===== src/rtl/flit_decoder_vc_pkg.sv =====
// flit_decoder_vc_pkg: flit/VC/error types and head field offsets.
// FLIT_DECODER_CHECKSUM_EN remaps the error codes to make room for ERR_CHECKSUM.
package flit_decoder_vc_pkg;
   typedef enum logic [1:0] {FLIT_HEAD = 2'd0, FLIT_BODY = 2'd1, FLIT_TAIL = 2'd2, FLIT_NOPE = 2'd3} flit_type_t;
   typedef enum logic {VC_IDLE, VC_BODY} vc_state_t;
`ifdef FLIT_DECODER_CHECKSUM_EN
   typedef enum logic [1:0] {ERR_ORPHAN = 2'd0, ERR_TRUNC = 2'd1, ERR_EARLY_TAIL = 2'd2, ERR_CHECKSUM = 2'd3} err_code_t;
   localparam err_code_t ERR_LONG = ERR_ORPHAN;
`else
   typedef enum logic [1:0] {ERR_LONG = 2'd0, ERR_TRUNC = 2'd1, ERR_EARLY_TAIL = 2'd2, ERR_ORPHAN = 2'd3} err_code_t;
   localparam err_code_t ERR_CHECKSUM = ERR_ORPHAN;
`endif
   localparam int TYPE_W = 2;
   localparam int SRC_LSB = TYPE_W;
   function automatic int dst_lsb(input int node_w);
      return SRC_LSB + node_w;
   endfunction
   function automatic int cnt_lsb(input int node_w);
      return SRC_LSB + 2 * node_w;
   endfunction
endpackage


===== src/rtl/flit_decoder_vc_if.sv =====
// flit_decoder_vc_if: input and output flit streams of the decoder.
interface flit_decoder_vc_if #(
   parameter int FLIT_WIDTH    = 64,
   parameter int NODE_ID_WIDTH = 8,
   parameter int NUM_VC        = 4
);
   import flit_decoder_vc_pkg::*;
   localparam int VC_W = NUM_VC > 1 ? $clog2(NUM_VC) : 1;
   logic                     in_valid;
   logic                     in_ready;
   logic [FLIT_WIDTH-1:0]    in_flit;
   logic [VC_W-1:0]          in_vc;
   logic                     out_valid;
   logic                     out_ready;
   logic [FLIT_WIDTH-1:0]    out_flit;
   logic [VC_W-1:0]          out_vc;
   logic                     out_is_head;
   logic                     out_is_tail;
   logic [NODE_ID_WIDTH-1:0] out_src;
   logic [NODE_ID_WIDTH-1:0] out_dst;
   logic                     out_local;
   logic                     out_err;
   err_code_t                out_err_code;
   modport slave (
      input  in_valid, in_flit, in_vc, out_ready,
      output in_ready, out_valid, out_flit, out_vc, out_is_head, out_is_tail,
             out_src, out_dst, out_local, out_err, out_err_code
   );
   modport master (
      output in_valid, in_flit, in_vc, out_ready,
      input  in_ready, out_valid, out_flit, out_vc, out_is_head, out_is_tail,
             out_src, out_dst, out_local, out_err, out_err_code
   );
endinterface


===== src/rtl/flit_decoder_vc_state.sv =====
// flit_decoder_vc_state: framing state of one VC; decodes the flit routed to it
// and advances only when hit_i marks that flit as consumed.
module flit_decoder_vc_state import flit_decoder_vc_pkg::*; #(
   parameter int NODE_ID_WIDTH = 8,
   parameter int COUNT_WIDTH   = 8,
   parameter int THIS_NODE_ID  = 0
) (
   input  logic                     clk,
   input  logic                     rst,
   input  logic                     hit_i,
   input  logic                     ck_ok_i,
   input  flit_type_t               type_i,
   input  logic [NODE_ID_WIDTH-1:0] src_i,
   input  logic [NODE_ID_WIDTH-1:0] dst_i,
   input  logic [COUNT_WIDTH-1:0]   cnt_i,
   output logic                     busy_o,
   output logic                     is_head_o,
   output logic                     is_tail_o,
   output logic                     local_o,
   output logic                     err_o,
   output err_code_t                err_code_o,
   output logic [NODE_ID_WIDTH-1:0] src_o,
   output logic [NODE_ID_WIDTH-1:0] dst_o
);
   vc_state_t                state_q, state_d;
   logic [COUNT_WIDTH-1:0]   rem_q, rem_d;
   logic [NODE_ID_WIDTH-1:0] src_q, src_d, dst_q, dst_d;
   logic                     routed;

   always_ff @(posedge clk or posedge rst)
      if (rst) begin
         state_q <= VC_IDLE;
         rem_q   <= '0;
         src_q   <= '0;
         dst_q   <= '0;
      end else if (hit_i) begin
         state_q <= state_d;
         rem_q   <= rem_d;
         src_q   <= src_d;
         dst_q   <= dst_d;
      end

   always_comb begin
      state_d    = state_q;
      rem_d      = rem_q;
      src_d      = src_q;
      dst_d      = dst_q;
      err_o      = 1'b0;
      err_code_o = err_code_t'(2'd0);
      is_head_o  = type_i == FLIT_HEAD;
      is_tail_o  = type_i == FLIT_TAIL || (is_head_o && cnt_i == '0);
      routed     = is_head_o || state_q == VC_BODY;
      src_o      = is_head_o ? src_i : routed ? src_q : '0;
      dst_o      = is_head_o ? dst_i : routed ? dst_q : '0;
      local_o    = routed && dst_o == NODE_ID_WIDTH'(THIS_NODE_ID);
      if (is_head_o && !ck_ok_i) begin
         err_o      = 1'b1;
         err_code_o = ERR_CHECKSUM;
      end else if (is_head_o) begin
         if (state_q == VC_BODY) begin
            err_o      = 1'b1;
            err_code_o = ERR_TRUNC;
         end
         state_d = cnt_i == '0 ? VC_IDLE : VC_BODY;
         rem_d   = cnt_i;
         if (cnt_i != '0) begin
            src_d = src_i;
            dst_d = dst_i;
         end
      end else if (state_q == VC_IDLE) begin
         err_o      = 1'b1;
         err_code_o = ERR_ORPHAN;
      end else if (is_tail_o) begin
         state_d = VC_IDLE;
         rem_d   = '0;
         if (rem_q > COUNT_WIDTH'(1)) begin
            err_o      = 1'b1;
            err_code_o = ERR_EARLY_TAIL;
         end
      end else if (rem_q > COUNT_WIDTH'(1)) begin
         rem_d = rem_q - 1'b1;
      end else begin
         // Extra body flit: remaining is held at 1 so every further body also flags
         err_o      = 1'b1;
         err_code_o = ERR_LONG;
      end
   end

   assign busy_o = state_q == VC_BODY;
endmodule


===== src/rtl/flit_decoder_vc.sv =====
// flit_decoder_vc: registered per-VC flit framing decoder with valid/ready on both sides.
// Optional head checksum check enabled by defining FLIT_DECODER_CHECKSUM_EN.
module flit_decoder_vc import flit_decoder_vc_pkg::*; #(
   parameter int FLIT_WIDTH    = 64,
   parameter int NODE_ID_WIDTH = 8,
   parameter int COUNT_WIDTH   = 8,
   parameter int NUM_VC        = 4,
   parameter int THIS_NODE_ID  = 0
) (
   input  logic              clk,
   input  logic              rst,
   flit_decoder_vc_if.slave  bus,
   output logic [NUM_VC-1:0] vc_busy
);
   localparam int VC_W    = NUM_VC > 1 ? $clog2(NUM_VC) : 1;
   localparam int DST_LSB = dst_lsb(NODE_ID_WIDTH);
   localparam int CNT_LSB = cnt_lsb(NODE_ID_WIDTH);

   flit_type_t               ftype;
   logic                     accept, emit, ck_ok;
   logic [NUM_VC-1:0]        hit, head_v, tail_v, local_v, err_v;
   err_code_t                code_v [NUM_VC];
   logic [NODE_ID_WIDTH-1:0] src_v [NUM_VC];
   logic [NODE_ID_WIDTH-1:0] dst_v [NUM_VC];

   logic                     out_valid_q, head_q, tail_q, local_q, err_q;
   logic [FLIT_WIDTH-1:0]    flit_q;
   logic [VC_W-1:0]          vc_q;
   logic [NODE_ID_WIDTH-1:0] src_q, dst_q;
   err_code_t                code_q;

   assign ftype        = flit_type_t'(bus.in_flit[TYPE_W-1:0]);
   assign bus.in_ready = ~out_valid_q | bus.out_ready;
   assign accept       = bus.in_valid & bus.in_ready;
   assign emit         = accept & (ftype != FLIT_NOPE);

`ifdef FLIT_DECODER_CHECKSUM_EN
   logic [7:0] ck_x;
   always_comb begin
      ck_x = '0;
      for (int i = 0; i < FLIT_WIDTH / 8 - 1; i++) ck_x ^= bus.in_flit[8*i +: 8];
      ck_ok = ck_x == bus.in_flit[FLIT_WIDTH-1 -: 8];
   end
`else
   assign ck_ok = 1'b1;
`endif

   for (genvar v = 0; v < NUM_VC; v++) begin : g_vc
      assign hit[v] = emit && bus.in_vc == VC_W'(v);
      flit_decoder_vc_state #(
         .NODE_ID_WIDTH (NODE_ID_WIDTH),
         .COUNT_WIDTH   (COUNT_WIDTH),
         .THIS_NODE_ID  (THIS_NODE_ID)
      ) u_state (
         .clk        (clk),
         .rst        (rst),
         .hit_i      (hit[v]),
         .ck_ok_i    (ck_ok),
         .type_i     (ftype),
         .src_i      (bus.in_flit[SRC_LSB +: NODE_ID_WIDTH]),
         .dst_i      (bus.in_flit[DST_LSB +: NODE_ID_WIDTH]),
         .cnt_i      (bus.in_flit[CNT_LSB +: COUNT_WIDTH]),
         .busy_o     (vc_busy[v]),
         .is_head_o  (head_v[v]),
         .is_tail_o  (tail_v[v]),
         .local_o    (local_v[v]),
         .err_o      (err_v[v]),
         .err_code_o (code_v[v]),
         .src_o      (src_v[v]),
         .dst_o      (dst_v[v])
      );
   end

   // Output stage reloads whenever it is empty or being drained; NOPE leaves it empty
   always_ff @(posedge clk or posedge rst)
      if (rst) begin
         out_valid_q <= 1'b0;
         flit_q      <= '0;
         vc_q        <= '0;
         head_q      <= 1'b0;
         tail_q      <= 1'b0;
         src_q       <= '0;
         dst_q       <= '0;
         local_q     <= 1'b0;
         err_q       <= 1'b0;
         code_q      <= err_code_t'(2'd0);
      end else if (bus.in_ready) begin
         out_valid_q <= emit;
         if (emit) begin
            flit_q  <= bus.in_flit;
            vc_q    <= bus.in_vc;
            head_q  <= head_v[bus.in_vc];
            tail_q  <= tail_v[bus.in_vc];
            src_q   <= src_v[bus.in_vc];
            dst_q   <= dst_v[bus.in_vc];
            local_q <= local_v[bus.in_vc];
            err_q   <= err_v[bus.in_vc];
            code_q  <= code_v[bus.in_vc];
         end
      end

   assign bus.out_valid    = out_valid_q;
   assign bus.out_flit     = flit_q;
   assign bus.out_vc       = vc_q;
   assign bus.out_is_head  = head_q;
   assign bus.out_is_tail  = tail_q;
   assign bus.out_src      = src_q;
   assign bus.out_dst      = dst_q;
   assign bus.out_local    = local_q;
   assign bus.out_err      = err_q;
   assign bus.out_err_code = code_q;
endmodule


===== src/flat_wrapper.sv =====
// flat-port wrapper written by rule: the top's interface ports become plain ports
module flit_decoder_vc_flat import flit_decoder_vc_pkg::*;
#(
   parameter int FLIT_WIDTH    = 64,
   parameter int NODE_ID_WIDTH = 8,
   parameter int COUNT_WIDTH   = 8,
   parameter int NUM_VC        = 4,
   parameter int THIS_NODE_ID  = 0
)
  (clk, rst, vc_busy, bus_in_valid, bus_in_flit, bus_in_vc, bus_out_ready, bus_in_ready, bus_out_valid, bus_out_flit, bus_out_vc, bus_out_is_head, bus_out_is_tail, bus_out_src, bus_out_dst, bus_out_local, bus_out_err, bus_out_err_code);
  flit_decoder_vc_if #(.FLIT_WIDTH(FLIT_WIDTH), .NODE_ID_WIDTH(NODE_ID_WIDTH), .NUM_VC(NUM_VC)) bus_i ();
  input  logic clk;
  input  logic rst;
  output logic [NUM_VC-1:0] vc_busy;
  input wire logic [$bits(bus_i.in_valid)-1:0] bus_in_valid;
  input wire logic [$bits(bus_i.in_flit)-1:0] bus_in_flit;
  input wire logic [$bits(bus_i.in_vc)-1:0] bus_in_vc;
  input wire logic [$bits(bus_i.out_ready)-1:0] bus_out_ready;
  output wire logic [$bits(bus_i.in_ready)-1:0] bus_in_ready;
  output wire logic [$bits(bus_i.out_valid)-1:0] bus_out_valid;
  output wire logic [$bits(bus_i.out_flit)-1:0] bus_out_flit;
  output wire logic [$bits(bus_i.out_vc)-1:0] bus_out_vc;
  output wire logic [$bits(bus_i.out_is_head)-1:0] bus_out_is_head;
  output wire logic [$bits(bus_i.out_is_tail)-1:0] bus_out_is_tail;
  output wire logic [$bits(bus_i.out_src)-1:0] bus_out_src;
  output wire logic [$bits(bus_i.out_dst)-1:0] bus_out_dst;
  output wire logic [$bits(bus_i.out_local)-1:0] bus_out_local;
  output wire logic [$bits(bus_i.out_err)-1:0] bus_out_err;
  output wire logic [$bits(bus_i.out_err_code)-1:0] bus_out_err_code;
  assign bus_i.in_valid = bus_in_valid;
  assign bus_i.in_flit = bus_in_flit;
  assign bus_i.in_vc = bus_in_vc;
  assign bus_i.out_ready = bus_out_ready;
  assign bus_in_ready = bus_i.in_ready;
  assign bus_out_valid = bus_i.out_valid;
  assign bus_out_flit = bus_i.out_flit;
  assign bus_out_vc = bus_i.out_vc;
  assign bus_out_is_head = bus_i.out_is_head;
  assign bus_out_is_tail = bus_i.out_is_tail;
  assign bus_out_src = bus_i.out_src;
  assign bus_out_dst = bus_i.out_dst;
  assign bus_out_local = bus_i.out_local;
  assign bus_out_err = bus_i.out_err;
  assign bus_out_err_code = bus_i.out_err_code;
  flit_decoder_vc #(.FLIT_WIDTH(FLIT_WIDTH), .NODE_ID_WIDTH(NODE_ID_WIDTH), .COUNT_WIDTH(COUNT_WIDTH), .NUM_VC(NUM_VC), .THIS_NODE_ID(THIS_NODE_ID)) u_core (.clk(clk), .rst(rst), .bus(bus_i), .vc_busy(vc_busy));
endmodule

===== config.mk =====
export PLATFORM = asap7
export DESIGN_NAME = flit_decoder_vc_flat
export DESIGN_NICKNAME = d
export VERILOG_FILES = /design/src/rtl/flit_decoder_vc_pkg.sv /design/src/rtl/flit_decoder_vc_if.sv /design/src/rtl/flit_decoder_vc_state.sv /design/src/rtl/flit_decoder_vc.sv /design/src/flat_wrapper.sv
export SDC_FILE = /design/constraint.sdc
export NUM_CORES = 1
export LEC_CHECK = 0
export BUFFER_PORTS_ARGS = -buffer_cell BUFx2_ASAP7_75t_R
export CAP_MARGIN = 30
export CORE_MARGIN = 1
export CORE_UTILIZATION = 65
export CORNER = BC
export DETAILED_ROUTE_END_ITERATION = 10
export PLACE_DENSITY_LB_ADDON = 0.05
export SETUP_SLACK_MARGIN = 2.0
export SYNTH_ARGS = -nofsm -noshare
export SYNTH_HDL_FRONTEND = slang
export SYNTH_HIERARCHICAL = 1
export SYNTH_MINIMUM_KEEP_SIZE = 0
export SYNTH_SLANG_ARGS = --single-unit

===== constraint.sdc =====
# times in ps, capacitances in fF
create_clock -name clk -period 557 [get_ports clk]
set_input_delay 111.4 -clock clk [delete_from_list [all_inputs] [get_ports clk]]
set_output_delay 111.4 -clock clk [all_outputs]
set_load 2 [all_outputs]

==> flow_summary.json, run 1 <==
{
  "holdPathEnd": "u_core/g_vc[2].u_state/dst_q[7]",
  "switchingPower_uw": 674.5,
  "relSlewSlack_pct": 30.28,
  "io_buffers": 163,
  "outcome": "completed",
  "stdcell_area_sq_um": 209.6,
  "dp_hpwl_mm": 2.953,
  "nets": 1748,
  "cts_tree": "built",
  "final_common_cell": "INVx1",
  "endpoint_kind": "primary output",
  "synth-seq-cells": 189,
  "htreeDepth": 4,
  "gr-total-overflow": 0,
  "diodes": 0,
  "cts-hold-fix-buffers": 0,
  "viasPerCell": 7.766,
  "timing.rr.end": "u_core/g_vc[0].u_state/src_q[2]",
  "drt_iter0_markers": 389,
  "detail_route.wl_per_cell_um": 2.356,
  "grt_max_degree": 88,
  "nFillCells": 1483,
  "finalCriticalPeriod_ps": 333.4,
  "max_freq_mhz": 2999,
  "clk_root_buffer_cell": "BUFx4",
  "required_ps": 446,
  "grt_pass1_vias": 12200,
  "slew_violations": 0,
  "avgSynthCellArea_sq_um": 0.1354,
  "r2r_slack_ps": 246,
  "place_congestion": 0.5717,
  "comb_power_share_pct": 37.4,
  "cts_sinks": 189,
  "clock_path_buffers": 2,
  "row_count": 62,
  "area_delta_synth_final_pct": 11.44,
  "critPathTopFamily": "flip-flops",
  "ff2ff_path_depth": 8,
  "setup_viol": 0,
  "cp_data_arrival_time_ps": 222,
  "dieHeight_um": 19.01,
  "clkTransAtPathRegs_ps": 14,
  "clk_latency_ps": 65,
  "skew_ps": 4.846,
  "setup_tns_ps": 0,
  "cp-start-kind": "flop",
  "dieArea_sq_um": 361.4,
  "final_antenna_net_count": 0,
  "cp_slowest_cell": "DFFASRHQNx1",
  "rr_startpoint": "u_core/bus.out_valid",
  "pwr-share-clk_pct": 22.4,
  "worst-path-stages": 2,
  "grt_pass1_wl_mm": 6.600,
  "yosys_warnings": 37,
  "path_buf_inv": 2,
  "rsz0062_at_grt": "false",
  "worstMarginPinSlew_ps": 223.1,
  "slowest_delay_ps": 93,
  "seq_area_frac_synth_pct": 38.09,
  "p_seq_share_pct": 40.2,
  "period_share_pct": 59.86,
  "core_sq_um": 283.8,
  "power_switching_share_pct": 35.56,
  "hp-start": "u_core/g_vc[2].u_state/dst_q[7]",
  "syn_area_sq_um": 188.1,
  "initial_utilization_pct": 66.27,
  "vias": 14090,
  "cts_made_buffers": 17,
  "crit_type": "reg2out",
  "dr.pass1.iters": 4,
  "hold_class": "reg2reg",
  "dieWidth_um": 19.01,
  "dpl_cell_area_sq_um": 204.0,
  "fin_hold_ws_ps": 39.20,
  "yosys_most_used_dff": "DFFASRHQNx1",
  "drv_cap": 0,
  "crit_chain": "INVx1 > BUFx2",
  "hold_viol_final": 0,
  "power.leakage_nw": 105.0,
  "irDropWorstVdd_uv": 3398,
  "synth_cell_types": 35,
  "cts-resized-gates": 0,
  "remaining_drc_errors": 0,
  "final_cell_mix": "INVx1 (251), TIEHIx1 (205), DFFASRHQNx1 (189)",
  "drive_gt1_share_pct": 37.93,
  "track_usage_pct": 14.10,
  "synth_cells": 1389,
  "async_flop_share_pct": 100.0,
  "boundaryPins": 164,
  "routed_wirelength_mm": 4.274,
  "power.density_nw_per_um2": 9047,
  "holdPathStages": 1,
  "cp_max_fo": 21,
  "cts_setup_buffers": 0,
  "power.internal_mw": 1.222
}
## layout make-up
class	count	area [sq um]	area share, %
Multi-Input combinational cell	834	95.27	45.44
Sequential cell	189	71.65	34.18
Timing Repair Buffer	173	13.28	6.336
Inverter	258	11.52	5.495
Tie cell	205	8.967	4.277
Clock buffer	21	4.184	1.996
Tap cell	124	3.616	1.725
Clock inverter	10	1.152	0.5495
## power by group through the flow
stage                     Sequential, mW  Combinational [mW]  Clock [mW]
after floorplan                    0.725               0.629           0
after global placement             0.769               0.694           0
final                              0.763               0.709       0.425
after CTS                          0.761               0.704       0.425
after detailed placement           0.771               0.702           0
after global routing               0.770               0.737       0.439
## layer usage
| metal | up-vias | share of wire (%) | GRT usage [%] | wire [um] |
|---|---|---|---|---|
| M6 | 0 | 0 | 0 | 0 |
| M2 | 7707 | 35 | 33.82 | 1513 |
| M4 | 129 | 11 | 3.300 | 483 |
| M7 | - | 0 | 0 | 0 |
| M5 | 0 | 2.9 | 2.965 | 126 |
| M1 | 5133 | - | - | - |
| M3 | 1119 | 50 | 29.02 | 2151 |
## cells by family (layout without fill, tap and decap cells)
family          after synthesis  after routing  share of synthesized area (%)
compound gates              447            447                          31.49
flops                       189            189                          38.09
buf+inv                     361            462                          11.16
other cells                   5            205                         0.1163
simple gates                387            387                          19.14
## Yosys cell counts (all sizes together) (8+ instances only)
cell type | n | area [sq um]
OR2 | 68 | 5.949
AND4 | 21 | 2.143
AO31 | 22 | 5.132
OA31 | 22 | 4.811
AND2 | 75 | 6.794
BUF | 103 | 9.506
OA21 | 145 | 14.80
DFFASRHQN | 189 | 71.65
OR4 | 71 | 7.246
OR3 | 75 | 6.561
AO32 | 8 | 0.9331
AOI21 | 25 | 2.916
OAI22 | 24 | 3.499
OA211 | 36 | 4.199
NAND2 | 29 | 2.537
OA22 | 12 | 1.750
NOR2 | 9 | 0.8456
INV | 258 | 11.49
AO211 | 44 | 10.26
OAI21 | 20 | 2.333
AO21 | 81 | 7.086
AND3 | 27 | 2.362
## per-stage QoR
step | instances | setup slack (ps) | total power, mW | util, %
after floorplan | 1589 | 239.1 | 1.354 | -
after global placement | 1781 | 191.2 | 1.463 | 71.75
after detailed placement | 1782 | 193.9 | 1.473 | 71.86
after CTS | 1813 | 222.7 | 1.890 | 73.74
after global routing | 1814 | 213.6 | 1.945 | 73.85
final | 1814 | 223.6 | 1.897 | 73.85
## how the worst max path moves through the flow
stage / from / end / slack (ps)
after floorplan: bus_out_ready / u_core/g_vc[2].u_state/dst_q[5] / 239
after global placement: bus_in_flit[1] / u_core/bus.out_flit[26] / 191
after detailed placement: bus_in_flit[1] / u_core/bus.out_flit[26] / 194
after CTS: u_core/g_vc[2].u_state/busy_o / vc_busy[2] / 223
after global routing: u_core/g_vc[2].u_state/busy_o / vc_busy[2] / 214
final: u_core/g_vc[1].u_state/busy_o / vc_busy[1] / 224
## flip-flops by register name, summed over array words and instances (netlist names)
register / count
u_core/g_vc.u_state/dst_q: 32
u_core/bus.out_local: 1
u_core/bus.out_is_tail: 1
u_core/bus.out_is_head: 1
u_core/bus.out_err_code: 2
u_core/bus.out_flit: 64
u_core/bus.out_dst: 8
u_core/bus.out_valid: 1
u_core/bus.out_err: 1
u_core/g_vc.u_state/rem_q: 32
u_core/g_vc.u_state/busy_o: 4
u_core/bus.out_src: 8
u_core/g_vc.u_state/src_q: 32
u_core/bus.out_vc: 2
Power figures use the tool's default switching activity.
==> inputs of run 2 (changes only) <==
Settings changed: CORE_UTILIZATION 65 to 60.
Clock period 557 ps to 340 ps, I/O delays scaled along.
==> run 2 against run 1 <==
Sequential share of layout area shrank 0.28 points. Final area grew 0.83%. Via count shrank 0.37%. Global-route usage shrank 0.66 points. Non-clock buffer count grew 14. Die area grew 7.4%. Critical path depth grew 1. Critical endpoint is now vc_busy[0].
==> flow_summary.json, run 2 (synthesis results as in run 1) <==
{
  "clk_latency_ps": 66,
  "power_mw": 3.130,
  "power.leakage_nw": 105.9,
  "grt_use_m2_pct": 32.96,
  "grt_max_degree": 90,
  "final_cell_mix": "INVx1 (251), TIEHIx1 (205), DFFASRHQNx1 (189)",
  "cp_max_fo": 15,
  "critPathTopFamily": "buffers and inverters",
  "routed_wirelength_mm": 4.351,
  "gr-total-overflow": 0,
  "path_buf_inv": 3,
  "cp_slowest_cell": "DFFASRHQNx1",
  "initial_utilization_pct": 60.70,
  "power.density_nw_per_um2": 14810,
  "cts-hold-fix-buffers": 0,
  "required_ps": 272,
  "viasPerCell": 7.649,
  "cts_sinks": 189,
  "cts_tree": "built",
  "dr.pass1.iters": 3,
  "use_m4_pct": 2.983,
  "diodes": 0,
  "grt_pass1_vias": 12160,
  "drt_iter0_markers": 418,
  "detail_route.wl_per_cell_um": 2.371,
  "dp_slack_ps": 41.32,
  "largest_reg_flops": 64,
  "clock_path_buffers": 2,
  "setup_tns_ps": 0,
  "drive_gt1_share_pct": 38.48,
  "htreeDepth": 4,
  "setup_viol": 0,
  "dieWidth_um": 19.71,
  "cts-resized-gates": 0,
  "grt.busiest_layer": "M2",
  "hold_class": "in2async",
  "remaining_drc_errors": 0,
  "nFillCells": 1721,
  "cts_made_buffers": 17,
  "cp-start-kind": "flop",
  "regArea_sq_um": 71.65,
  "relSlewSlack_pct": 48.73,
  "vias": 14040,
  "rsz0062_at_grt": "false",
  "worstMarginPinSlew_ps": 164.1,
  "core_sq_um": 309.9,
  "worst_slack_ps": 68.75,
  "drv_cap": 0,
  "fin_util_pct": 68.21,
  "hold_viol_final": 0,
  "multi_input_area_sq_um": 95.27,
  "grt_use_m3_pct": 27.43,
  "slowest_delay_ps": 61,
  "track_usage_pct": 13.44,
  "skew_ps": 5.312,
  "dieArea_sq_um": 388.3,
  "period_share_pct": 79.78,
  "row_count": 65,
  "final_antenna_net_count": 0,
  "cp_data_arrival_time_ps": 203,
  "irDropWorstVdd_uv": 4656,
  "final_common_cell": "INVx1",
  "nets": 1762,
  "fin_hold_ws_ps": 11.26,
  "crit_chain": "BUFx3 > INVx1 > BUFx2",
  "grt_pass1_wl_mm": 6.630,
  "slew_violations": 0,
  "dieHeight_um": 19.71,
  "finalCriticalPeriod_ps": 271.3,
  "place_congestion": 0.6012,
  "boundaryPins": 164,
  "max_freq_mhz": 3687,
  "cts_setup_buffers": 0,
  "crit_type": "reg2out",
  "area_delta_synth_final_pct": 12.37,
  "endpoint_kind": "primary output",
  "io_buffers": 163,
  "outcome": "completed",
  "clk_root_buffer_cell": "BUFx4",
  "dp_hpwl_mm": 3.043,
  "clkTransAtPathRegs_ps": 15
}
==> run 2: cell count changes in the layout (fill, tap and decap cells not counted), sizes merged <==
| cell | delta |
|---|---|
| BUF | +16 |
| CKINVDC | +2 |
| INV | -3 |
==> run 2: cell type report <==
| cell class | count | share of cell area (%) |
|---|---|---|
| multi-input cells | 834 | 45.07 |
| flip-flops and latches | 189 | 33.89 |
| repair buffers | 187 | 6.753 |
| inverters | 258 | 5.449 |
| tie cells | 205 | 4.242 |
| clock buffers | 23 | 2.104 |
| well taps | 130 | 1.793 |
| clock inverters | 9 | 0.6966 |
==> run 2: report_power, final <==
part,total (mW),switching (mW),internal [mW],leakage [nW]
Combinational,1.20,0.590,0.609,78.8
Clock,0.714,0.331,0.382,4.86
Sequential,1.22,0.186,1.03,22.2
==> run 2: path summary, 6_finish.rpt <==
path | slack, ps | cells after the start | endpoint | start
worst max register to register | 85 | 8 | u_core/g_vc[0].u_state/src_q[5] | u_core/bus.out_valid
worst min register to register | 39 | 1 | u_core/g_vc[1].u_state/dst_q[7] | u_core/g_vc[1].u_state/dst_q[7]
max in group asynchronous | 255 | 3 | u_core/bus.out_flit[22] | rst
worst min-delay path | 11 | 2 | u_core/bus.out_vc[1] | rst
worst max-delay path | 69 | 3 | vc_busy[0] | u_core/g_vc[0].u_state/busy_o
min in group clk | 25 | 2 | u_core/bus.out_valid | bus_in_valid
==> run 2: stage by stage <==
stage / instances / area, sq um
floorplan: 1589 / 196.9
global placement: 1803 / 205.5
detailed placement: 1803 / 205.5
CTS: 1835 / 211.4
global route: 1835 / 211.4
finish: 1835 / 211.4
==> run 2: metal layers <==
metal | part of all wire [%] | routed length, um
M4 | 10 | 456
M3 | 50 | 2169
M6 | 0 | 0
M5 | 2.2 | 94
M2 | 37 | 1630
M7 | 0 | 0
==> inputs of run 3 (changes only) <==
Clock period 340 ps to 260 ps, I/O delays scaled along.
==> run 3 against run 2 <==
Die area unchanged. Global-route usage up 0.32 points. Total power up 31%. Utilization up 0.86 points. Clock skew down 0.23 ps. Via count up 1.5%. Register-to-register slack worse by 62 ps. Combinational power up 31%. Final area up 1.3%. Largest power group unchanged. Highest routed layer unchanged.
==> flow_summary.json, run 3 (synthesis results as in run 1) <==
{
  "cp_max_fo": 9,
  "drt_iter0_markers": 391,
  "setup_viol": 0,
  "cts_made_buffers": 17,
  "vias": 14250,
  "max_freq_mhz": 4215,
  "cts_setup_buffers": 0,
  "cp_data_arrival_time_ps": 185,
  "crit_type": "reg2out",
  "finalCriticalPeriod_ps": 237.3,
  "rsz0062_at_grt": "false",
  "dieWidth_um": 19.71,
  "cts_tree": "built",
  "power.leakage_nw": 109.5,
  "boundaryPins": 164,
  "power_mw": 4.105,
  "power.density_nw_per_um2": 19180,
  "cp-start-kind": "flop",
  "dp_cells": 1836,
  "detail_route.wl_per_cell_um": 2.372,
  "grt_pass1_wl_mm": 6.750,
  "final_cell_count_no_fill": 1868,
  "routed_wirelength_mm": 4.430,
  "required_ps": 208,
  "cts-hold-fix-buffers": 0,
  "dp_hpwl_mm": 3.193,
  "cts_sinks": 189,
  "dr.pass1.iters": 4,
  "track_usage_pct": 13.76,
  "core_sq_um": 309.9,
  "dpl_cell_area_sq_um": 208.8,
  "grt_max_degree": 90,
  "skew_ps": 5.084,
  "diodes": 0,
  "htreeDepth": 4,
  "outcome": "completed",
  "cp_slowest_cell": "DFFASRHQNx1",
  "nFillCells": 1696,
  "final_antenna_net_count": 0,
  "relSlewSlack_pct": 46.56,
  "period_share_pct": 91.25,
  "worstMarginPinSlew_ps": 171.0,
  "worst_slack_ps": 22.74,
  "dieHeight_um": 19.71,
  "path_buf_inv": 2,
  "endpoint_kind": "primary output",
  "fin_hold_ws_ps": 9.126,
  "dieArea_sq_um": 388.3,
  "hold_class": "in2async",
  "crit_chain": "INVx1 > BUFx2",
  "viasPerCell": 7.628,
  "final_cell_mix": "INVx1 (251), TIEHIx1 (205), DFFASRHQNx1 (189)",
  "cts-resized-gates": 0,
  "irDropWorstVdd_uv": 7357,
  "slowest_delay_ps": 68,
  "row_count": 65,
  "stdcell_area_sq_um": 214.0,
  "clock_path_buffers": 2,
  "drive_gt1_share_pct": 39.64,
  "gr-total-overflow": 0,
  "remaining_drc_errors": 0,
  "grt_pass1_vias": 12510,
  "clk_latency_ps": 66,
  "io_buffers": 163,
  "place_congestion": 0.5833,
  "largest_reg_flops": 64,
  "slew_violations": 0,
  "clkTransAtPathRegs_ps": 15,
  "dp_slack_ps": 5.639,
  "setup_tns_ps": 0,
  "clk_root_buffer_cell": "BUFx4",
  "fin_util_pct": 69.07,
  "area_delta_synth_final_pct": 13.78,
  "nets": 1795,
  "hold_viol_final": 0,
  "drv_cap": 0,
  "final_common_cell": "INVx1",
  "initial_utilization_pct": 60.70,
  "critPathTopFamily": "flip-flops"
}
-- run 3: changes by cell type in the layout (fill, tap and decap cells not counted) --
cell	before	now
BUFx3	19	45
BUFx6f	5	12
INVx5	1	6
BUFx8	0	3
CKINVDCx5p33	3	0
BUFx12	4	2
BUFx2	165	163
INVx4	7	5
INVx3	3	4
-- run 3: layer usage --
layer	global-route usage, %	vias to the layer above	share of wire (%)	wire, um
M4	3.638	111	12	525
M2	32.19	7824	35	1556
M7	0	-	0	0
M1	-	5228	-	-
M3	28.78	1086	50	2231
M6	0	0	0	0
M5	2.537	0	2.6	115
-- run 3: cell type report --
type                            count  area (sq um)  area share (%)
Clock buffer                       22         4.359           2.037
Inverter                          258         11.52           5.381
Tap cell                          130         3.791           1.771
Tie cell                          205         8.967           4.189
Multi-Input combinational cell    834         95.27           44.51
Sequential cell                   189         71.65           33.47
Timing Repair Buffer              220         17.57           8.208
Clock inverter                     10        0.9185          0.4292
-- run 3: worst paths after layout --
kind	from	slack, ps	depth (start not counted)	endpoint
max	u_core/g_vc[1].u_state/busy_o	23	2	vc_busy[1]
min	rst	9	2	u_core/bus.out_flit[11]
max reg2reg	u_core/bus.out_valid	23	8	u_core/g_vc[0].u_state/src_q[3]
min reg2reg	u_core/g_vc[2].u_state/dst_q[7]	39	1	u_core/g_vc[2].u_state/dst_q[7]
max in group asynchronous	rst	187	3	u_core/bus.out_flit[22]
min in group clk	bus_in_valid	13	2	u_core/bus.out_valid
-- run 3: where the power goes --
group          total [mW]  switching (mW)  internal (mW)  leakage [nW]
clock               0.926           0.435          0.492          4.82
sequential           1.61           0.260           1.35          22.2
combinational        1.57           0.763          0.810          82.4
-- run 3: worst register-to-register path: cells and delay by family (launching register included) --
family / cells / stage delay, ps
AOI/OAI and AO/OA: 2 / 51
buffers and inverters: 1 / 10
DFF: 1 / 49
and+or+nand+nor: 5 / 112
